This design was run with modified .lib files in place of the original ASAP7 PDK's. Gate delays, capacitances and power were changed (see the excerpt below), so these are not the results of the original ASAP7. The PDK's .lef, .gds and wire RC files are unchanged.

## src/rtl/neuron_delta_pkg.sv

```systemverilog
// Shared definitions for the backward-pass neuron stage: mode encoding, error-lane
// width and the signed saturation limits reused by the weight-update block.
package neuron_delta_pkg;

  typedef enum logic {
    MODE_TEST  = 1'b0,
    MODE_TRAIN = 1'b1
  } mode_e;

  // Width of one back-propagated error lane: sum of NN products of WF-bit values.
  function automatic int errWidth(input int nn, input int wf);
    return $clog2(nn) + 1 + wf;
  endfunction

  function automatic int maxD(input int wf);
    return (1 << (wf - 1)) - 1;
  endfunction

  function automatic int minD(input int wf);
    return -(1 << (wf - 1));
  endfunction

endpackage

```

## src/rtl/neuron_delta_fifo.sv

```systemverilog
// Activation buffer: DEPTH x WIDTH synchronous FIFO with synchronous flush,
// wrap-bit pointers and an occupancy count.
module neuron_delta_fifo #(
  parameter int  WIDTH = 16,
  parameter int  DEPTH = 4,
  localparam int AW    = $clog2(DEPTH)
) (
  input  logic             iCLK,
  input  logic             iRST_N,
  input  logic             iFlush,
  input  logic             iPush,
  input  logic [WIDTH-1:0] iData,
  input  logic             iPop,
  output logic [WIDTH-1:0] oData,
  output logic             oFull,
  output logic             oEmpty,
  output logic [AW:0]      oCount
);

  logic [AW:0]      wrPtr;
  logic [AW:0]      rdPtr;
  logic [WIDTH-1:0] mem [DEPTH];
  logic             doPush;
  logic             doPop;

  assign oFull  = (wrPtr[AW] != rdPtr[AW]) && (wrPtr[AW-1:0] == rdPtr[AW-1:0]);
  assign oEmpty = (wrPtr == rdPtr);
  assign oCount = wrPtr - rdPtr;
  assign oData  = mem[rdPtr[AW-1:0]];
  assign doPush = iPush && !oFull && !iFlush;
  assign doPop  = iPop && !oEmpty;

  // NOTE: sequential state uses non-blocking assignments so every register samples
  // pre-edge values regardless of block ordering.
  always_ff @(posedge iCLK or negedge iRST_N) begin
    if (!iRST_N) begin
      wrPtr <= '0;
      rdPtr <= '0;
    end else if (iFlush) begin
      wrPtr <= '0;
      rdPtr <= '0;
    end else begin
      if (doPush) wrPtr <= wrPtr + (AW + 1)'(1);
      if (doPop)  rdPtr <= rdPtr + (AW + 1)'(1);
    end
  end

  // NOTE: storage has no reset; the pointers alone define which entries are valid,
  // and leaving the array unreset lets it map onto plain RAM.
  always_ff @(posedge iCLK) begin
    if (doPush) mem[wrPtr[AW-1:0]] <= iData;
  end

endmodule

```

## src/rtl/neuron_delta.sv

```systemverilog
// Backward-pass neuron stage: buffers TRAIN-mode activations, joins each with its
// error sum in order, and registers the ReLU/clip-gated, saturated delta.
module neuron_delta
  import neuron_delta_pkg::*;
#(
  parameter int  NC        = 4,
  parameter int  WF        = 4,
  parameter int  NN        = 4,
  parameter int  DEPTH     = 4,
  parameter      CLIP_GRAD = "yes",
  localparam int WE        = errWidth(NN, WF),
  localparam int CW        = $clog2(DEPTH) + 1
) (
  input  logic             iCLK,
  input  logic             iRST_N,
  input  logic             iMode,
  input  logic             iValid_AM_State0,
  output logic             oReady_AM_State0,
  input  logic [NC*WF-1:0] iData_AM_State0,
  input  logic             iValid_AM_Error0,
  output logic             oReady_AM_Error0,
  input  logic [NC*WE-1:0] iData_AM_Error0,
  output logic             oValid_BM_Delta0,
  input  logic             iReady_BM_Delta0,
  output logic [NC*WF-1:0] oData_BM_Delta0,
  output logic [CW-1:0]    oCount
);

  localparam bit                     CLIP    = (CLIP_GRAD == "yes");
  localparam logic signed [WE-1:0]   ERR_MAX = WE'(maxD(WF));
  localparam logic signed [WE-1:0]   ERR_MIN = WE'(minD(WF));
  localparam logic        [WF-1:0]   MAX_D   = WF'(maxD(WF));
  localparam logic        [WF-1:0]   MIN_D   = WF'(minD(WF));

  mode_e            modeReg;
  logic             isTrain;
  logic             modeFlush;
  logic             fifoFull;
  logic             fifoEmpty;
  logic [NC*WF-1:0] fifoHead;
  logic             pushEn;
  logic             joinFire;
  logic [NC*WF-1:0] deltaNext;

  always_ff @(posedge iCLK or negedge iRST_N) begin
    if (!iRST_N) modeReg <= MODE_TEST;
    else         modeReg <= mode_e'(iMode);
  end

  // A mode change empties the buffer on the very edge that updates modeReg.
  assign isTrain   = (modeReg == MODE_TRAIN);
  assign modeFlush = (mode_e'(iMode) != modeReg);

  assign oReady_AM_State0 = isTrain ? !fifoFull : 1'b1;
  assign pushEn           = iValid_AM_State0 && isTrain && !fifoFull && !modeFlush;
  assign oReady_AM_Error0 = isTrain && !fifoEmpty && (!oValid_BM_Delta0 || iReady_BM_Delta0);
  assign joinFire         = iValid_AM_Error0 && oReady_AM_Error0;

  neuron_delta_fifo #(
    .WIDTH (NC * WF),
    .DEPTH (DEPTH)
  ) u_fifo (
    .iCLK   (iCLK),
    .iRST_N (iRST_N),
    .iFlush (modeFlush),
    .iPush  (pushEn),
    .iData  (iData_AM_State0),
    .iPop   (joinFire),
    .oData  (fifoHead),
    .oFull  (fifoFull),
    .oEmpty (fifoEmpty),
    .oCount (oCount)
  );

  for (genvar i = 0; i < NC; i++) begin : g_lane
    logic signed [WE-1:0] err;
    logic        [WF-1:0] act;
    logic        [WF-1:0] eSat;
    logic                 gate;

    assign err  = iData_AM_Error0[i*WE +: WE];
    assign act  = fifoHead[i*WF +: WF];
    assign eSat = (err > ERR_MAX) ? MAX_D :
                  (err < ERR_MIN) ? MIN_D : err[WF-1:0];
    // Activation MSB set is read as non-positive; a pinned-at-max activation is flat.
    assign gate = !act[WF-1] && (act != '0) && !(CLIP && (act == MAX_D));
    assign deltaNext[i*WF +: WF] = gate ? eSat : '0;
  end

  always_ff @(posedge iCLK or negedge iRST_N) begin
    if (!iRST_N) begin
      oValid_BM_Delta0 <= 1'b0;
      oData_BM_Delta0  <= '0;
    end else if (joinFire) begin
      oValid_BM_Delta0 <= 1'b1;
      oData_BM_Delta0  <= deltaNext;
    end else if (iReady_BM_Delta0) begin
      oValid_BM_Delta0 <= 1'b0;
    end
  end

endmodule

```

## config.mk

```make
export PLATFORM = asap7
export DESIGN_NAME = neuron_delta
export DESIGN_NICKNAME = d
export VERILOG_FILES = /design/src/rtl/neuron_delta_pkg.sv /design/src/rtl/neuron_delta_fifo.sv /design/src/rtl/neuron_delta.sv
export SDC_FILE = /design/constraint.sdc
export NUM_CORES = 1
export LEC_CHECK = 0
export ABC_AREA = 1
export CAP_MARGIN = 20
export CORE_ASPECT_RATIO = 0.6
export CORE_MARGIN = 1.2
export CORE_UTILIZATION = 30
export CORNER = WC
export DETAILED_ROUTE_END_ITERATION = 8
export DONT_BUFFER_PORTS = 1
export PLACE_DENSITY = 0.57
export SETUP_SLACK_MARGIN = 50.0
export SKIP_CTS_REPAIR_TIMING = 1
export SYNTH_ARGS = -nofsm -noshare
export SYNTH_HDL_FRONTEND = slang
export SYNTH_SLANG_ARGS = --single-unit
export WC_NLDM_LIB_FILES = /design/modified/asap7sc7p5t_AO_RVT_SS_nldm_211120.lib /design/modified/asap7sc7p5t_INVBUF_RVT_SS_nldm_220122.lib /design/modified/asap7sc7p5t_OA_RVT_SS_nldm_211120.lib /design/modified/asap7sc7p5t_SIMPLE_RVT_SS_nldm_211120.lib /design/modified/asap7sc7p5t_SEQ_RVT_SS_nldm_220123.lib
```

## constraint.sdc

```tcl
# times in ps, capacitances in fF
create_clock -name iCLK -period 684 [get_ports iCLK]
set_clock_uncertainty 10 [all_clocks]
set_input_delay 34.2 -clock iCLK [delete_from_list [all_inputs] [get_ports iCLK]]
set_output_delay 34.2 -clock iCLK [all_outputs]
set_load 1 [all_outputs]
```

## asap7_excerpts/config.mk

```make
# From asap7/config.mk (excerpt)
# The design's config.mk overrides what is set with ?=.
export DONT_USE_CELLS          = *x1p*_ASAP7* *xp*_ASAP7*
export DONT_USE_CELLS          += SDF* ICG*
export PLACE_DENSITY ?= 0.60
export MIN_ROUTING_LAYER       ?= M2
export MIN_CLK_ROUTING_LAYER   ?= M4
export MAX_ROUTING_LAYER       ?= M7
```

## asap7_excerpts/tech.lef

```lef
# From asap7/lef/asap7_tech_1x_201209.lef (excerpt)
LAYER M1
  TYPE ROUTING ;
  DIRECTION VERTICAL ;
  PITCH 0.036 ;
  WIDTH 0.018 ;
END M1
LAYER M2
  TYPE ROUTING ;
  DIRECTION HORIZONTAL ;
  WIDTH 0.018 ;
  PITCH 0.045 0.036 ;
END M2
LAYER M3
  TYPE ROUTING ;
  DIRECTION VERTICAL ;
  PITCH 0.036 ;
  WIDTH 0.018 ;
END M3
LAYER M4
  TYPE ROUTING ;
  DIRECTION HORIZONTAL ;
  PITCH 0.048 ;
  WIDTH 0.024 ;
END M4
LAYER M5
  TYPE ROUTING ;
  DIRECTION VERTICAL ;
  PITCH 0.048 ;
  WIDTH 0.024 ;
END M5
LAYER M6
  TYPE ROUTING ;
  DIRECTION HORIZONTAL ;
  PITCH 0.064 ;
  WIDTH 0.032 ;
END M6
LAYER M7
  TYPE ROUTING ;
  DIRECTION VERTICAL ;
  PITCH 0.064 ;
  WIDTH 0.032 ;
  TYPE ROUTING ;
  DIRECTION VERTICAL ;
END M7
# From asap7/lef/asap7sc7p5t_28_R_1x_220121a.lef (excerpt)
SITE asap7sc7p5t
  CLASS CORE ;
  SIZE 0.054 BY 0.270 ;
END asap7sc7p5t
```

## asap7_excerpts/setRC.tcl

```tcl
# From asap7/setRC.tcl (excerpt)
# Resistance in kohm and capacitance in fF, per um of wire. Final timing uses extracted values instead.
set_layer_rc -layer M2 -resistance 4.62311E-02 -capacitance 1.84542E-01
set_layer_rc -layer M3 -resistance 3.63251E-02 -capacitance 1.53955E-01
set_layer_rc -layer M4 -resistance 2.03083E-02 -capacitance 1.89434E-01
set_layer_rc -layer M5 -resistance 1.93005E-02 -capacitance 1.71593E-01
set_layer_rc -layer M6 -resistance 1.18619E-02 -capacitance 1.76146E-01
set_layer_rc -layer M7 -resistance 1.25311E-02 -capacitance 1.47030E-01
set_wire_rc -signal -resistance 3.23151E-02 -capacitance 1.73323E-01
set_wire_rc -clock -resistance 5.13971E-02 -capacitance 1.44549E-01
```

## asap7_excerpts/modified/cells.lib

```liberty
/* Modified .lib (not the original ASAP7 values) */
/* Excerpt of the modified library that the flow read. Cells: for some kinds of gate, the type with
   the most instances after synthesis (run 1). It also covers part of the worst setup path after
   synthesis (run 1). Delay tables are given for some arcs of that path, cut to the rows and columns
   near its slews and loads. Of an arc's conditions, only those that set its delay on the path are
   kept. Further tables are examples, with their first few index points only. Units and nominal
   conditions, the same in each file, are given once. Everything else is left out. */
/* /design/modified/asap7sc7p5t_AO_RVT_SS_nldm_211120.lib (modified) */
library (asap7sc7p5t_AO_RVT_SS_nldm_211120) {
  delay_model : table_lookup;
  capacitive_load_unit (1,ff);
  leakage_power_unit : "1pW";
  time_unit : "1ps";
  voltage_unit : "1V";
  nom_voltage : 0.63;
  lu_table_template (delay_template_7x7_x1) {
    variable_1 : input_net_transition;
    variable_2 : total_output_net_capacitance;
  }
  cell (AO21x1_ASAP7_75t_R) {
    area : 0.08748;
    leakage_power () {
      value : 1084.99;
    }
    pin (Y) {
      direction : output;
      function : "(A1 * A2) + (B)";
      timing () {
        related_pin : "A1";
        timing_sense : positive_unate;
        timing_type : combinational;
        cell_rise (delay_template_7x7_x1) {
          index_1 ("5, 10");
          index_2 ("0.72, 1.44");
          values ( \
            "15.9448, 19.3377", \
            "16.7607, 20.1557" \
          );
        }
      }
    }
    pin (A1) {
      direction : input;
      capacitance : 0.473346;
    }
    pin (A2) {
      direction : input;
      capacitance : 0.485992;
    }
    pin (B) {
      direction : input;
      capacitance : 0.48681;
    }
  }
}
/* /design/modified/asap7sc7p5t_INVBUF_RVT_SS_nldm_220122.lib (modified) */
library (asap7sc7p5t_INVBUF_RVT_SS_nldm_211120) {
  lu_table_template (delay_template_7x7_x1) {
    variable_1 : input_net_transition;
    variable_2 : total_output_net_capacitance;
  }
  cell (BUFx2_ASAP7_75t_R) {
    area : 0.0729;
    leakage_power () {
      value : 1037.25;
    }
    pin (Y) {
      direction : output;
      function : "A";
      timing () {
        related_pin : "A";
        timing_sense : positive_unate;
        timing_type : combinational;
        cell_fall (delay_template_7x7_x1) {
          index_1 ("20, 40");
          index_2 ("5.76, 11.52");
          values ( \
            "30.0348, 39.6061", \
            "34.6594, 44.1315" \
          );
        }
      }
    }
    pin (A) {
      direction : input;
      capacitance : 0.501435;
    }
  }
  cell (INVx1_ASAP7_75t_R) {
    area : 0.04374;
    leakage_power () {
      value : 396.008;
    }
    pin (Y) {
      direction : output;
      function : "!A";
      timing () {
        related_pin : "A";
        timing_sense : negative_unate;
        timing_type : combinational;
        cell_rise (delay_template_7x7_x1) {
          index_1 ("5, 10, 20");
          index_2 ("0.72, 1.44");
          values ( \
            "7.2533, 10.675", \
            "8.54502, 11.9903", \
            "11.1033, 14.621" \
          );
        }
      }
    }
    pin (A) {
      direction : input;
      capacitance : 0.480376;
    }
  }
}
/* /design/modified/asap7sc7p5t_OA_RVT_SS_nldm_211120.lib (modified) */
library (asap7sc7p5t_OA_RVT_SS_nldm_211120) {
  lu_table_template (delay_template_7x7_x1) {
    variable_1 : input_net_transition;
    variable_2 : total_output_net_capacitance;
  }
  power_lut_template (power_template_7x7_x1) {
    variable_1 : input_transition_time;
    variable_2 : total_output_net_capacitance;
  }
  cell (OAI21x1_ASAP7_75t_R) {
    area : 0.11664;
    leakage_power () {
      value : 1374.63;
    }
    pin (Y) {
      direction : output;
      function : "(!A1 * !A2) + (!B)";
      timing () {
        related_pin : "B";
        timing_sense : negative_unate;
        timing_type : combinational;
        when : "(!A1 * A2)";
        cell_rise (delay_template_7x7_x1) {
          index_1 ("10, 20, 40");
          index_2 ("0.72, 1.44");
          values ( \
            "6.50137, 8.0888", \
            "8.53255, 10.464", \
            "11.2633, 13.9608" \
          );
        }
      }
      internal_power () {
        related_pin : "B";
        when : "(!A1 * A2)";
        rise_power (power_template_7x7_x1) {
          index_1 ("5, 10");
          index_2 ("0.72, 1.44");
          values ( \
            "0.294154, 0.297834", \
            "0.288925, 0.292598" \
          );
        }
      }
    }
    pin (A1) {
      direction : input;
      capacitance : 0.884286;
    }
    pin (A2) {
      direction : input;
      capacitance : 0.751956;
    }
    pin (B) {
      direction : input;
      capacitance : 1.0041;
    }
  }
}
/* /design/modified/asap7sc7p5t_SIMPLE_RVT_SS_nldm_211120.lib (modified) */
library (asap7sc7p5t_SIMPLE_RVT_SS_nldm_211120) {
  lu_table_template (delay_template_7x7_x1) {
    variable_1 : input_net_transition;
    variable_2 : total_output_net_capacitance;
  }
  power_lut_template (power_template_7x7_x1) {
    variable_1 : input_transition_time;
    variable_2 : total_output_net_capacitance;
  }
  cell (AND2x2_ASAP7_75t_R) {
    area : 0.08748;
    leakage_power () {
      value : 1897.11;
    }
    pin (Y) {
      direction : output;
      function : "(A * B)";
      timing () {
        related_pin : "A";
        timing_sense : positive_unate;
        timing_type : combinational;
        cell_rise (delay_template_7x7_x1) {
          index_1 ("5, 10");
          index_2 ("1.44, 2.88, 5.76");
          values ( \
            "22.9486, 27.55, 35.6546", \
            "24.105, 28.7042, 36.8144" \
          );
        }
      }
    }
    pin (A) {
      direction : input;
      capacitance : 0.295347;
    }
    pin (B) {
      direction : input;
      capacitance : 0.323656;
    }
  }
  cell (FAx1_ASAP7_75t_R) {
    area : 0.20412;
    leakage_power () {
      value : 2299.26;
    }
    pin (CON) {
      direction : output;
      function : "(!A * !B) + (!A * !CI) + (!B * !CI)";
      timing () {
        related_pin : "A";
        timing_sense : negative_unate;
        timing_type : combinational;
        cell_rise (delay_template_7x7_x1) {
          index_1 ("5, 10");
          index_2 ("0.72, 1.44, 2.88");
          values ( \
            "17.9949, 23.7517, 35.1685", \
            "19.0461, 24.8205, 36.2646" \
          );
        }
      }
    }
    pin (SN) {
      direction : output;
      function : "(A * B * !CI) + (A * !B * CI) + (!A * B * CI) + (!A * !B * !CI)";
    }
    pin (A) {
      direction : input;
      capacitance : 1.17699;
    }
    pin (B) {
      direction : input;
      capacitance : 1.28784;
    }
    pin (CI) {
      direction : input;
      capacitance : 0.97727;
    }
  }
  cell (NAND2x1_ASAP7_75t_R) {
    area : 0.08748;
    leakage_power () {
      value : 968.905;
    }
    pin (Y) {
      direction : output;
      function : "(!A) + (!B)";
      internal_power () {
        related_pin : "B";
        rise_power (power_template_7x7_x1) {
          index_1 ("5, 10, 20");
          index_2 ("0.72, 1.44, 2.88");
          values ( \
            "0.154834, 0.159677, 0.1632", \
            "0.148475, 0.154539, 0.158739", \
            "0.143537, 0.146808, 0.152931" \
          );
        }
      }
    }
    pin (A) {
      direction : input;
      capacitance : 0.721421;
    }
    pin (B) {
      direction : input;
      capacitance : 0.721066;
    }
  }
  cell (NAND2x2_ASAP7_75t_R) {
    area : 0.1458;
    pin (Y) {
      direction : output;
      function : "(!A) + (!B)";
      timing () {
        related_pin : "B";
        timing_sense : negative_unate;
        timing_type : combinational;
        cell_fall (delay_template_7x7_x1) {
          index_1 ("20, 40, 80");
          index_2 ("1.44, 2.88, 5.76");
          values ( \
            "11.2156, 14.1739, 19.3601", \
            "14.411, 18.5179, 24.9022", \
            "18.458, 24.1363, 32.8703" \
          );
        }
      }
    }
    pin (A) {
      direction : input;
      capacitance : 1.39715;
    }
    pin (B) {
      direction : input;
      capacitance : 1.49054;
    }
  }
  cell (NOR2x1_ASAP7_75t_R) {
    area : 0.08748;
    leakage_power () {
      value : 933.246;
    }
    pin (Y) {
      direction : output;
      function : "(!A * !B)";
    }
    pin (A) {
      direction : input;
      capacitance : 0.639339;
    }
    pin (B) {
      direction : input;
      capacitance : 0.649845;
    }
  }
  cell (NOR2x2_ASAP7_75t_R) {
    area : 0.1458;
    pin (Y) {
      direction : output;
      function : "(!A * !B)";
      timing () {
        related_pin : "B";
        timing_sense : negative_unate;
        timing_type : combinational;
        cell_rise (delay_template_7x7_x1) {
          index_1 ("10, 20");
          index_2 ("2.88, 5.76, 11.52");
          values ( \
            "18.7706, 28.2053, 46.8212", \
            "21.6951, 31.1267, 49.7653" \
          );
        }
      }
    }
    pin (A) {
      direction : input;
      capacitance : 1.23089;
    }
    pin (B) {
      direction : input;
      capacitance : 1.31051;
    }
  }
  cell (OR3x1_ASAP7_75t_R) {
    area : 0.08748;
    leakage_power () {
      value : 877.27;
    }
    pin (Y) {
      direction : output;
      function : "(A) + (B) + (C)";
      timing () {
        related_pin : "A";
        timing_sense : positive_unate;
        timing_type : combinational;
        cell_rise (delay_template_7x7_x1) {
          index_1 ("5, 10");
          index_2 ("0.72, 1.44");
          values ( \
            "18.0958, 22.68", \
            "19.7362, 24.3431" \
          );
        }
      }
    }
    pin (A) {
      direction : input;
      capacitance : 0.389917;
    }
    pin (B) {
      direction : input;
      capacitance : 0.362741;
    }
    pin (C) {
      direction : input;
      capacitance : 0.363111;
    }
  }
  cell (TIEHIx1_ASAP7_75t_R) {
    area : 0.04374;
    leakage_power () {
      value : 1.01567;
    }
    pin (H) {
      direction : output;
      function : "1";
    }
  }
  cell (XNOR2x2_ASAP7_75t_R) {
    area : 0.16038;
    leakage_power () {
      value : 2263.17;
    }
    pin (Y) {
      direction : output;
      function : "(A * B) + (!A * !B)";
    }
    pin (A) {
      direction : input;
      capacitance : 0.766862;
    }
    pin (B) {
      direction : input;
      capacitance : 0.729972;
    }
  }
  cell (XOR2x2_ASAP7_75t_R) {
    area : 0.16038;
    pin (Y) {
      direction : output;
      function : "(A * !B) + (!A * B)";
      timing () {
        related_pin : "B";
        timing_sense : negative_unate;
        timing_type : combinational;
        when : "A";
        cell_rise (delay_template_7x7_x1) {
          index_1 ("20, 40, 80");
          index_2 ("1.44, 2.88, 5.76");
          values ( \
            "31.975, 35.5649, 41.7447", \
            "35.96, 39.5399, 45.7301", \
            "41.9028, 45.4738, 51.6746" \
          );
        }
      }
    }
    pin (A) {
      direction : input;
      capacitance : 0.720167;
    }
    pin (B) {
      direction : input;
      capacitance : 0.765983;
    }
  }
}
/* /design/modified/asap7sc7p5t_SEQ_RVT_SS_nldm_220123.lib (modified) */
library (asap7sc7p5t_SEQ_RVT_SS_nldm_220123) {
  lu_table_template (delay_template_7x7) {
    variable_1 : input_net_transition;
    variable_2 : total_output_net_capacitance;
  }
  power_lut_template (passive_power_template_7x1) {
    variable_1 : input_transition_time;
  }
  cell (DFFASRHQNx1_ASAP7_75t_R) {
    area : 0.37908;
    pin (QN) {
      direction : output;
      function : "IQN";
      timing () {
        related_pin : "CLK";
        timing_sense : non_unate;
        timing_type : rising_edge;
        cell_fall (delay_template_7x7) {
          index_1 ("5, 10");
          index_2 ("1.44, 2.88, 5.76");
          values ( \
            "63.6859, 73.7647, 88.3552", \
            "65.0016, 75.0825, 89.6631" \
          );
        }
      }
    }
    pin (CLK) {
      direction : input;
      capacitance : 0.342846;
    }
    pin (D) {
      direction : input;
      capacitance : 0.416971;
    }
    pin (RESETN) {
      direction : input;
      capacitance : 0.55618;
    }
    pin (SETN) {
      direction : input;
      capacitance : 0.810864;
    }
    ff (IQN,IQNN) {
      clear : "!SETN";
      clocked_on : "CLK";
      next_state : "!D";
      preset : "!RESETN";
    }
  }
  cell (DFFHQNx1_ASAP7_75t_R) {
    area : 0.2916;
    leakage_power () {
      value : 2613.04;
    }
    pin (QN) {
      direction : output;
      function : "IQN";
    }
    pin (CLK) {
      direction : input;
      capacitance : 0.352844;
      internal_power () {
        when : "(!D * !QN)";
        fall_power (passive_power_template_7x1) {
          index_1 ("5, 10, 20");
          values ( \
            "0.361042, 0.359359, 0.356082" \
          );
        }
      }
    }
    pin (D) {
      direction : input;
      capacitance : 0.414534;
    }
    ff (IQN,IQNN) {
      clocked_on : "CLK";
      next_state : "!D";
    }
  }
}
```

# results with the modified .lib
# --- Yosys cells after proc, flatten, opt, wreduce, memory -nomap -nowiden ---
# Memory sizes are Yosys's and may differ from the RTL's.
# Cells that the tools add are included.
# Widths: inputs -> output; s select.
word_totals:
  ff_bits: 24
  mem_bits_rw: 64
  in_bits: 50
  wordCells: 84
  memories: 1
classes:
  addsub: 3
  n_lt_le_gt_ge: 8
  eq_ne: 8
  mux: 21
  n_reduce_logical: 38
memory_table:
  columns: ["name", "depth", "word_bits", "read_ports", "rd_ports_with_merged_regs", "write_ports", "line", "text"]
  rows:
  - ["u_fifo.mem", 4, 16, 1, 0, 1, "neuron_delta_fifo.sv:22", "logic [WIDTH-1:0] mem [DEPTH];"]
ops:
  columns: ["cell", "n"]
  rows:
  - ["$mux 4", 12]
  - ["$gt 7x4->1 const B", 4]
  - ["$lt 7x4->1 const B", 4]
  - ["$logic_and 1x1->1", 18]
  - ["$eq 4x3->1 const B", 4]
  - ["$reduce_bool 4->1", 4]
  - ["$logic_not 1->1", 12]
  - ["$mux 3", 4]
  - ["$add 3x1->3 const B", 2]
  - ["$reduce_bool 2->1", 3]
  - ["$mux 1", 5]
  - ["$eq 3x3->1", 1]
  - ["$sub 3x3->3", 1]
  - ["$eq 2x2->1", 1]
  - ["$ne 1x1->1", 2]
  - ["$logic_or 1x1->1", 1]

# --- Logic depth before layout (Yosys ltp) ---
# Gate-level depths: netlist (run 1).
depth:
  ltp_word: 9
  ltp_mapped: 10

# --- By module ---
# From an unflattened synthesis (run 1), not the netlist that was laid out.
hier_totals:
  hier_cells: 601
  area_unflattened_um2: 74.650
modules_own_cells:
  columns: ["mod", "n_inst", "cells_each", "area_each_um2", "seq_area_each_um2"]
  rows:
  - ["neuron_delta_fifo", 1, 449, 55.083, 20.937]
  - ["neuron_delta", 1, 152, 19.566, 6.823]

# --- Worst setup path after synthesis (run 1) ---
# Ideal clock, no wire load.
synth_timing:
  path_kind: "flip-flop to flip-flop"
  start: "register u_fifo.rdPtr[1]"
  end: "memory u_fifo.mem[0][5]"
  setup_ps: 20.4
  t_arrival_ps: 272.2
  slack_ps: 381.5
  path_stages_with_launch: 11
  path_cell_list: "DFFASRHQNx1 BUFx2 XOR2x2 NOR2x2 NAND2x2 NAND2x2 BUFx6f NOR2x2 BUFx6f NAND2x2 OAI21x1"
synth_between:
  elab_chain_len: 9
synth_lines:
  columns: ["item", "line", "text"]
  rows:
  - ["from (decl)", "neuron_delta_fifo.sv:21", "logic [AW:0] rdPtr;"]
  - ["from (signal assigned)", "neuron_delta_fifo.sv:44", "if (doPop) rdPtr <= rdPtr + (AW + 1)'(1);"]
  - ["$eq 2x2->1 (*)", "neuron_delta_fifo.sv:26", "assign oFull = (wrPtr[AW] != rdPtr[AW]) && (wrPtr[AW-1:0] == rdPtr[AW-1:0]);"]
  - ["$logic_and 1x1->1 (*)", "neuron_delta_fifo.sv:26", null]
  - ["$logic_not 1->1 (*)", "neuron_delta_fifo.sv:30, neuron_delta.sv:55", null]
  - ["$logic_and 1x1->1 (2 in a row)", "neuron_delta.sv:55", "assign pushEn = iValid_AM_State0 && isTrain && !fifoFull && !modeFlush;"]
  - ["$logic_and 1x1->1 (*) (2 in a row)", "neuron_delta_fifo.sv:30", "assign doPush = iPush && !oFull && !iFlush;"]
  - ["$mux 1 (*)", "neuron_delta_fifo.sv:51", "if (doPush) mem[wrPtr[AW-1:0]] <= iData;"]
  - ["$mux 1 (implied by the code) (*)", "neuron_delta_fifo.sv:51", null]
  - ["to (decl)", "neuron_delta_fifo.sv:22", null]
# Every way passes the cells marked *; elsewhere a longest branch is shown, timed or not.

# --- Worst setup path after layout (run 1) ---
layout_timing:
  start: "register u_fifo.rdPtr[1]"
  end: "memory u_fifo.mem[0][1]"
# The elaborated chain is that of the path after synthesis.

# --- Cells and area after synthesis (run 1), for the excerpt's cell types ---
synth_cells_by_type:
  columns: ["lib_cell", "n", "total_area_um2"]
  rows:
  - ["OAI21x1", 136, 15.863]
  - ["INVx1", 98, 4.287]
  - ["NAND2x1", 80, 6.998]
  - ["DFFHQNx1", 64, 18.662]
  - ["AO21x1", 33, 2.887]
  - ["NOR2x1", 25, 2.187]
  - ["DFFASRHQNx1", 24, 9.098]
  - ["BUFx2", 20, 1.458]
  - ["NAND2x2", 9, 1.312]
  - ["NOR2x2", 4, 0.583]
  - ["AND2x2", 4, 0.350]
  - ["XNOR2x2", 3, 0.481]
  - ["XOR2x2", 3, 0.481]
  - ["OR3x1", 2, 0.175]
  - ["FAx1", 1, 0.204]
  - ["TIEHIx1", 1, 0.044]
  - ["other types (13)", 71, 8.573]
  - ["all cells", 578, 73.644]

# --- Worst setup path after synthesis (run 1), arc by arc ---
# Ideal clock, no wire load.
synth_path_start:
  path_kind: "flip-flop to flip-flop"
  launch_clk_at_ps: 0.0
synth_arcs:
  columns: ["lib_cell", "pins", "edges", "input_slew_ps", "fanout", "load_fF", "cell_delay_ps", "t_out_ps"]
  rows:
  - ["DFFASRHQNx1", "CLK to QN", "rise to fall", 0.0, 2, 1.68, 64.0, 64.0]
  - ["BUFx2", "A to Y", "fall to fall", 33.6, 10, 8.02, 36.9, 100.9]
  - ["XOR2x2", "B to Y", "fall to rise", 30.7, 1, 1.31, 33.8, 134.7]
  - ["NOR2x2", "B to Y", "rise to fall", 11.8, 2, 2.30, 15.0, 149.8]
  - ["NAND2x2", "B to Y", "fall to rise", 20.1, 3, 2.23, 16.5, 166.3]
  - ["NAND2x2", "A to Y", "rise to fall", 21.4, 3, 3.72, 16.3, 182.6]
  - ["BUFx6f", "A to Y", "fall to fall", 19.9, 10, 7.03, 22.1, 204.6]
  - ["NOR2x2", "B to Y", "fall to rise", 12.6, 5, 4.24, 24.0, 228.6]
  - ["BUFx6f", "A to Y", "rise to rise", 38.1, 10, 10.47, 27.3, 255.9]
  - ["NAND2x2", "B to Y", "rise to fall", 20.6, 1, 1.00, 10.4, 266.3]
  - ["OAI21x1", "B to Y", "fall to rise", 10.2, 1, 0.41, 5.9, 272.2]
synth_path_end:
  t_arrival_ps: 272.2
  required_ps: 653.6
  slack_ps: 381.5

# results with the modified .lib
==> impl_metrics.tcl, run 1 <==
set metrics [dict create \
    hold_start "iData_AM_Error0[3]" \
    via_per_inst 6.68 \
    clk_latency_ps 60 \
    cts_buffers 9 \
    fin_setup_tns_ps 0 \
    power_density_nw_per_um2 4370 \
    clk_path_buf_depth 2 \
    synth_common_cells "OAI21x1, INVx1, NAND2x1, DFFHQNx1, AO21x1" \
    yosysUniqueCellTypes 29 \
    maxCapViolCount 0 \
    arrival_ps 501 \
    final-setup-viol-count 0 \
    place_area_um2 74.7 \
    whs_endpoint "oData_BM_Delta0[0]" \
    worstSetupPathType "register to register" \
    dr_total_vias 5142 \
    yosysSeqAreaShare_pct 37.7 \
    grt_max_degree 35 \
    hold_slack_ps 3.31 \
    holdCritPathClass "input port to register" \
    track_usage_pct 5.57 \
    io_buffers 0 \
    min_path_cells 5 \
    worst_pin_slew_ps 253 \
    ant_nets 0 \
    r2r_start "u_fifo.rdPtr[1]" \
    avgSynthCellArea_um2 0.127 \
    first_pass_iters 3 \
    maxSlewViolCount 0 \
    timing.final.ws_setup_ps 220 \
    dieArea_um2 329 \
    p_leak_nw 651 \
    finalCritPeriodShare_pct 67.9 \
    routed_wl_um 1490 \
    fin_area_um2 83.1 \
    globalplace.congestion 0.541 \
    rsz0062_at_grt "no" \
    r2r-end "u_fifo.mem[0][1]" \
    grt_pass1_wl_um 2310 \
    fin_crit_ps 464 \
    relSlewSlack_pct 20.9 \
    syn_area_um2 73.6 \
    die_x_um 22.6 \
    core_area_um2 239 \
    gr-total-overflow 0 \
    post-place-ws_ps 245 \
    reg2reg_depth 9 \
    synth_flop_cell "DFFHQNx1" \
    die_height_um 14.5 \
    status "finished, final reports clean" \
    wl_per_cell_um 1.93 \
    start_util_pct 30.8 \
    ys_ff_latch 88 \
    async_flop_share_pct 27.3 \
    path_max_fanout 32 \
    ios 72 \
    cts_tree "done" \
    n_antenna_cell 0 \
    yosysMostFrequentCell "OAI21x1" \
    drtIter0Drc 57 \
    num_rows 44 \
    path_clk_slew_ps 23 \
    htreeDepth 3 \
    clock_sinks 88 \
    r2r_slack_ps 220 \
    final_hold_viol_count 0 \
    yosys.area.top_type "DFFHQNx1" \
    synthCells 578 \
    fin_nets 729 \
    utilization_pct 34.7 \
    hpwl_um 1070 \
    ir_worst_vdd_uv 1260 \
    critPathLaunchType "register" \
    yosys-top-cells-area "DFFHQNx1, OAI21x1, DFFASRHQNx1" \
    drc_errors 0 \
    fmaxAchievable_mhz 2150 \
    grt_pass1_vias 4468 \
    cp.required_ps 720 \
    area_delta_synth_final_pct 12.8 \
    drive_above_1_share_pct 22.4 \
    root_buffer "BUFx4" \
    ys_warn_count 1 \
    synth_top_area_share_pct 25.3 \
    crit_path_end_kind "register" \
]
-- layout make-up --
cell class | count | area (um2)
inverter | 101 | 4.48
clock inverter | 3 | 0.190
sequential | 88 | 27.8
fill | 1182 | 156
multi-input combinational | 359 | 38.7
clock buffer | 12 | 1.41
tap | 88 | 2.57
timing repair buffer | 95 | 6.93
tie | 24 | 1.05
-- worst max-delay path, stage by stage (launching register included) --
cell and delay [ps]:
DFFASRHQNx1 115, XOR2x2 44, NOR2x2 16, NAND2x2 17, NAND2x2 36, NOR2x2 127, NAND2x1 25, BUFx2 26
OAI21x1 6, BUFx2 20
-- worst max path at each step --
stage                  endpoint            start  depth (start not counted)  slack, ps
2_1_floorplan  u_fifo.mem[0][5]  u_fifo.rdPtr[1]                         10        381
3_3_place_gp   u_fifo.mem[0][1]  u_fifo.rdPtr[1]                          7        255
3_5_place_dp   u_fifo.mem[0][8]  u_fifo.rdPtr[1]                          7        245
4_1_cts        u_fifo.mem[0][1]  u_fifo.rdPtr[1]                          7        245
5_1_grt        u_fifo.mem[0][1]  u_fifo.rdPtr[1]                          9        195
6_report       u_fifo.mem[0][1]  u_fifo.rdPtr[1]                          9        220
-- metal layers --
metal,vias up,track usage (%),wire (um)
M1,2020,-,-
M2,2824,13.8,647
M4,69,2.18,104
M6,0,0,0
M7,-,0,0
M5,0,1.79,71
M3,229,9.59,664
-- per-stage QoR --
step           total power, mW  instances
2_1_floorplan            0.266        601
3_3_place_gp             0.277        662
3_5_place_dp             0.279        662
4_1_cts                  0.351        677
5_1_grt                  0.381        770
6_report                 0.363        770
-- report_power, final --
part | internal (mW) | total [mW] | switching (mW)
Combinational | 0.0653 | 0.150 | 0.0844
Sequential | 0.124 | 0.141 | 0.0162
Clock | 0.0384 | 0.0723 | 0.0339
Total | 0.228 | 0.363 | 0.134
-- state kept, by name, summed over array words and instances, names as in the netlist --
name / flops
u_fifo.mem: 64
oValid_BM_Delta0: 1
oData_BM_Delta0: 16
isTrain: 1
u_fifo.wrPtr: 3
u_fifo.rdPtr: 3
-- cells in the final DEF, fill, tap and decap left out --
cell type	n
NOR2x2	4
XOR2x2	3
NAND2x2	9
INVx1	99
BUFx6f	1
NAND2x1	80
OAI22x1	1
AOI21x1	27
AO21x1	33
OA22x2	1
BUFx2	95
OA21x2	16
TIEHIx1	24
DFFHQNx1	64
OAI21x1	136
AND2x2	4
INVx3	3
NOR2x1	25
INVx2	2
AOI22x1	8
BUFx4	9
FAx1	1
BUFx8	2
DFFASRHQNx1	24
OR3x1	2
OR2x2	1
XNOR2x2	3
NAND3x1	3
AOI211x1	2
-- logic make-up (layout without fill, tap and decap cells) --
group                      count (synthesis)  count (layout)  synth area share, %
DFF                                       88              88                 37.7
AOI/OAI and AO/OA                        224             224                 34.4
other                                      1              24               0.0594
buffers and inverters                    130             211                 9.72
and+or+nand+nor                          128             128                 16.5
adders and majority gates                  1               1                0.277
xor gates and xnor gates                   6               6                 1.31
Note: power is estimated with default switching activity, not from simulation.
==> inputs of run 2 (changes only) <==
==> constraint.sdc (replaced) <==
# times in ps, capacitances in fF
create_clock -name iCLK -period 450 [get_ports iCLK]
set_clock_uncertainty 10 [all_clocks]
set_input_delay 22.5 -clock iCLK [delete_from_list [all_inputs] [get_ports iCLK]]
set_output_delay 22.5 -clock iCLK [all_outputs]
set_load 1 [all_outputs]
# results with the modified .lib
==> impl_metrics.tcl, run 2 (synthesized netlist as in run 1, its figures left out) <==
set metrics [dict create \
    hpwl_um 1110 \
    clk_latency_ps 60 \
    finalPower_uw 585 \
    die_height_um 14.5 \
    clock_power_share_pct 21.0 \
    max_stage_delay_ps 89 \
    ant_nets 0 \
    finalCritPeriodShare_pct 84.3 \
    wl_m3_um 677 \
    start_util_pct 30.8 \
    drive_above_1_share_pct 27.9 \
    switching_share_pct 35.8 \
    switchingPower_uw 210 \
    io_buffers 0 \
    core_area_um2 239 \
    p_leak_nw 693 \
    worstSetupPathType "register to register" \
    hold_slack_ps -10.7 \
    via_per_inst 6.42 \
    m2_length_um 658 \
    grt_pass1_vias 4483 \
    die_x_um 22.6 \
    path_clk_slew_ps 24 \
    num_rows 44 \
    seqPwrFrac_pct 36.1 \
    path_buf_inv 2 \
    wl_per_cell_um 1.84 \
    rsz0062_at_grt "no" \
    grt_pass1_wl_um 2260 \
    largest_register_ffs 64 \
    ios 72 \
    mostFrequentLayoutCells "BUFx2, OAI21x1, INVx1, NAND2x1, DFFHQNx1" \
    drc_errors 0 \
    fin_nets 783 \
    grt_max_degree 34 \
    fin_setup_tns_ps 0 \
    holdCritPathClass "input port to register" \
    violations "negative hold slack" \
    cts_tree "done" \
    relSlewSlack_pct 54.1 \
    first_pass_iters 4 \
    routed_wl_um 1520 \
    maxSlewViolCount 0 \
    post-place-ws_ps 85.3 \
    timing.final.ws_setup_ps 70.6 \
    drtIter0Drc 70 \
    critPathLaunchType "register" \
    cts_buffers 9 \
    arrival_ps 410 \
    area_delta_synth_final_pct 18.6 \
    fin_crit_ps 379 \
    ir_worst_vdd_uv 2180 \
    n_antenna_cell 0 \
    status "finished with violations" \
    wl_m4_um 104 \
    path_max_fanout 33 \
    power.internal_uw 375 \
    cp_cell_sequence "BUFx2, NOR2x1, AOI22x1, OAI21x1, AOI21x1, OAI21x1, OAI21x1, BUFx2" \
    pwr-share-comb_pct 42.8 \
    fmaxAchievable_mhz 2640 \
    fillers 1141 \
    globalplace.congestion 0.559 \
    clk_path_buf_depth 2 \
    final_hold_viol_count 3 \
    maxCapViolCount 0 \
    dr_total_vias 5289 \
    crit_path_end_kind "register" \
    track_usage_pct 5.50 \
    crit_family "buffers and inverters" \
    clock_sinks 88 \
    dieArea_um2 329 \
    final-setup-viol-count 0 \
    root_buffer "BUFx4" \
    cp.required_ps 481 \
    cpMaxStageDelayCell "NOR2x1" \
    worst_pin_slew_ps 147 \
    final_common_cell "BUFx2" \
    crit_path_frequent_cell "OAI21x1" \
    gr-total-overflow 0 \
    htreeDepth 3 \
    power_density_nw_per_um2 6700 \
    dp.cells 671 \
    final_cells 824 \
]
## run 2: metrics by stage
step / instance area [um2] / hold slack [ps] / utilization, %
global route: 87.3 / -15.2 / 36.5
floorplan: 74.6 / -7.56 / -
finish: 87.3 / -10.7 / 36.5
CTS: 77.3 / -75.1 / 32.3
global placement: 75.5 / -6.56 / 31.5
detailed placement: 75.5 / -6.64 / 31.5
## run 2: path summary, 6_finish.rpt
| check | startpoint | to | slack, ps | cells after the start |
|---|---|---|---|---|
| worst max register to register | u_fifo.rdPtr[0] | oData_BM_Delta0[0] | 71 | 8 |
| min in group asynchronous | iRST_N | oData_BM_Delta0[1] | 9 | 4 |
| worst min register to register | u_fifo.mem[2][6] | u_fifo.mem[2][6] | 39 | 1 |
| worst min-delay path | iData_AM_Error0[20] | oData_BM_Delta0[11] | -11 | 4 |
| worst max-delay path | u_fifo.rdPtr[0] | oData_BM_Delta0[0] | 71 | 8 |
| max in group asynchronous | iRST_N | oData_BM_Delta0[7] | 395 | 4 |
## run 2: power by group through the flow
stage / Combinational, mW / Clock (mW) / Sequential (mW)
floorplan: 0.192 / 0 / 0.212
global placement: 0.208 / 0 / 0.216
detailed placement: 0.211 / 0 / 0.216
CTS: 0.212 / 0.125 / 0.212
global route: 0.267 / 0.131 / 0.215
finish: 0.251 / 0.123 / 0.212
## run 2: layer usage
layer  track usage [%]  vias to the layer above  part of all wire (%)
M6                   0                        0                     0
M3                9.41                      216                    45
M2                13.1                     2872                    43
M7                   0                        -                     0
M4                2.56                       73                   6.8
M5                2.00                        0                   5.2
M1                   -                     2128                     -
## run 2: cell type report
cell class              count  area [um2]  share of cell area, %
flip-flops and latches     88        27.8                   31.8
tie cells                  24        1.05                   1.20
inverters                 101        4.48                   5.13
repair buffers            149        11.0                   12.6
clock buffers              12        1.68                   1.92
multi-input cells         359        38.7                   44.3
well taps                  88        2.57                   2.94
clock inverters             3       0.131                  0.150
## run 2: worst register-to-register path: cells and delay by family (launching register included)
kind,cells,stage delay (ps)
and+or+nand+nor,1,95
buffers and inverters,2,94
AOI/OAI and AO/OA,5,93
DFF,1,70
==> inputs of run 3 (changes only) <==
--- a/config.mk
+++ b/config.mk
@@ -13,7 +13,7 @@
 export CORNER = WC
 export DETAILED_ROUTE_END_ITERATION = 8
 export DONT_BUFFER_PORTS = 1
-export PLACE_DENSITY = 0.57
+export PLACE_DENSITY = 0.59
 export SETUP_SLACK_MARGIN = 50.0
 export SKIP_CTS_REPAIR_TIMING = 1
 export SYNTH_ARGS = -nofsm -noshare
==> constraint.sdc (replaced) <==
# times in ps, capacitances in fF
create_clock -name iCLK -period 335 [get_ports iCLK]
set_clock_uncertainty 10 [all_clocks]
set_input_delay 16.75 -clock iCLK [delete_from_list [all_inputs] [get_ports iCLK]]
set_output_delay 16.75 -clock iCLK [all_outputs]
set_load 1 [all_outputs]
# results with the modified .lib
==> impl_metrics.tcl, run 3 (synthesized netlist as in run 1, its figures left out) <==
set metrics [dict create \
    die_height_um 14.5 \
    core_area_um2 239 \
    maxSlewViolCount 0 \
    via_per_inst 6.49 \
    timing.final.ws_setup_ps 28.5 \
    grt_pass1_wl_um 2300 \
    globalplace.congestion 0.545 \
    path_clk_slew_ps 26 \
    final_cells 855 \
    fin_crit_ps 306 \
    place_area_um2 76.6 \
    drc_errors 0 \
    drive_above_1_share_pct 34.3 \
    root_buffer "BUFx4" \
    maxCapViolCount 0 \
    clk_latency_ps 61 \
    power_density_nw_per_um2 8410 \
    drtIter0Drc 82 \
    worst_pin_slew_ps 103 \
    crit_path_frequent_cell "NAND2x2" \
    wl_m3_um 736 \
    hpwl_um 1110 \
    cpMaxStageDelayCell "DFFASRHQNx1" \
    track_usage_pct 5.45 \
    clock_sinks 88 \
    dr_total_vias 5552 \
    crit_family "simple AND/OR/NAND/NOR gates" \
    fillers 1078 \
    max_stage_delay_ps 76 \
    path_max_fanout 7 \
    mostFrequentLayoutCells "BUFx2, OAI21x1, INVx1, DFFHQNx1, NAND2x1" \
    ant_nets 0 \
    cts_tree "done" \
    multi_input_area_um2 40.0 \
    r2r-end "u_fifo.mem[3][3]" \
    p_leak_nw 756 \
    post-place-ws_ps 34.1 \
    cp.required_ps 371 \
    fin_nets 813 \
    finalPower_uw 774 \
    wl_per_cell_um 1.91 \
    htreeDepth 3 \
    grt_max_degree 35 \
    first_pass_iters 3 \
    dieArea_um2 329 \
    io_buffers 0 \
    reg2reg_depth 10 \
    holdCritPathClass "input port to register" \
    arrival_ps 343 \
    grt_pass1_vias 4609 \
    clk_path_buf_depth 2 \
    worstSetupPathType "register to register" \
    fin_setup_tns_ps 0 \
    ios 72 \
    hold_start "iData_AM_State0[10]" \
    seq_area_um2 27.8 \
    num_rows 44 \
    path_buf_inv 3 \
    dp.cells 677 \
    whs_endpoint "u_fifo.mem[2][10]" \
    final-setup-viol-count 0 \
    final_hold_viol_count 0 \
    cp_cell_sequence "BUFx3, XOR2x2, NOR2x2, NAND2x2, NAND2x2, BUFx6f, NOR2x2, NAND2x2, BUFx6f, OAI21x1" \
    status "finished, final reports clean" \
    r2r_slack_ps 29 \
    min_path_cells 5 \
    final_common_cell "BUFx2" \
    fmaxAchievable_mhz 3260 \
    die_x_um 22.6 \
    relSlewSlack_pct 67.9 \
    area_delta_synth_final_pct 25.0 \
    routed_wl_um 1630 \
    finalCritPeriodShare_pct 91.5 \
    critPathLaunchType "register" \
    rsz0062_at_grt "yes" \
    wl_m4_um 113 \
    largest_register_ffs 64 \
    fin_area_um2 92.0 \
    gr-total-overflow 0 \
    r2r_start "u_fifo.rdPtr[0]" \
    m2_length_um 701 \
    start_util_pct 30.8 \
    cts_buffers 9 \
    crit_path_end_kind "register" \
    ir_worst_vdd_uv 2540 \
    n_antenna_cell 0 \
]
[run 3: cell types whose count changed in the layout (fill, tap and decap cells not counted), moves of 4 or more]
cell and change:
BUFx4f +4, BUFx3 +9, BUFx6f +10, INVx1 -4
NAND2x1 -20, BUFx2 +7, NAND2x2 +20
[run 3: final cells by class]
| type | instances | area share [%] |
|---|---|---|
| Multi-Input combinational cell | 359 | 43.5 |
| Clock inverter | 5 | 0.396 |
| Timing Repair Buffer | 179 | 15.8 |
| Tie cell | 24 | 1.14 |
| Inverter | 101 | 4.97 |
| Sequential cell | 88 | 30.2 |
| Tap cell | 88 | 2.79 |
| Clock buffer | 11 | 1.25 |
[run 3: worst max-delay path by stage]
stage / startpoint / slack [ps] / cells past startpoint / endpoint
floorplan: u_fifo.rdPtr[1] / 42 / 10 / u_fifo.mem[0][5]
global placement: u_fifo.rdPtr[0] / 37 / 9 / oData_BM_Delta0[8]
detailed placement: u_fifo.rdPtr[0] / 34 / 9 / oData_BM_Delta0[9]
CTS: u_fifo.rdPtr[0] / 6 / 6 / oCount[1]
global route: u_fifo.rdPtr[0] / 20 / 10 / u_fifo.wrPtr[1]
finish: u_fifo.rdPtr[0] / 29 / 10 / u_fifo.mem[3][3]
[run 3: per-stage QoR]
stage | util (%) | hold WS [ps]
floorplan | - | -13.3
global placement | 32.0 | -12.7
detailed placement | 32.0 | -12.8
CTS | 32.6 | -79.4
global route | 38.5 | 0.252
finish | 38.5 | 1.69
[run 3: tightest hold or removal path, stage by stage]
cell	delay, ps
BUFx2	15
BUFx2	17
BUFx2	19
NAND2x1	14
OAI21x1	7
[run 3: layer usage]
| layer | part of all wire [%] | vias up | track usage, % |
|---|---|---|---|
| M1 | - | 2189 | - |
| M2 | 43 | 3038 | 13.2 |
| M3 | 45 | 252 | 9.45 |
| M4 | 6.9 | 73 | 2.10 |
| M5 | 5.1 | 0 | 2.05 |
| M6 | 0 | 0 | 0 |
| M7 | 0 | - | 0 |
[run 3: where the power goes]
part	switching [mW]	leakage [nW]	total (mW)	internal [mW]
clock network	0.0733	13.5	0.138	0.0645
logic	0.188	547	0.352	0.163
registers	0.0300	195	0.284	0.254
total	0.292	756	0.774	0.481
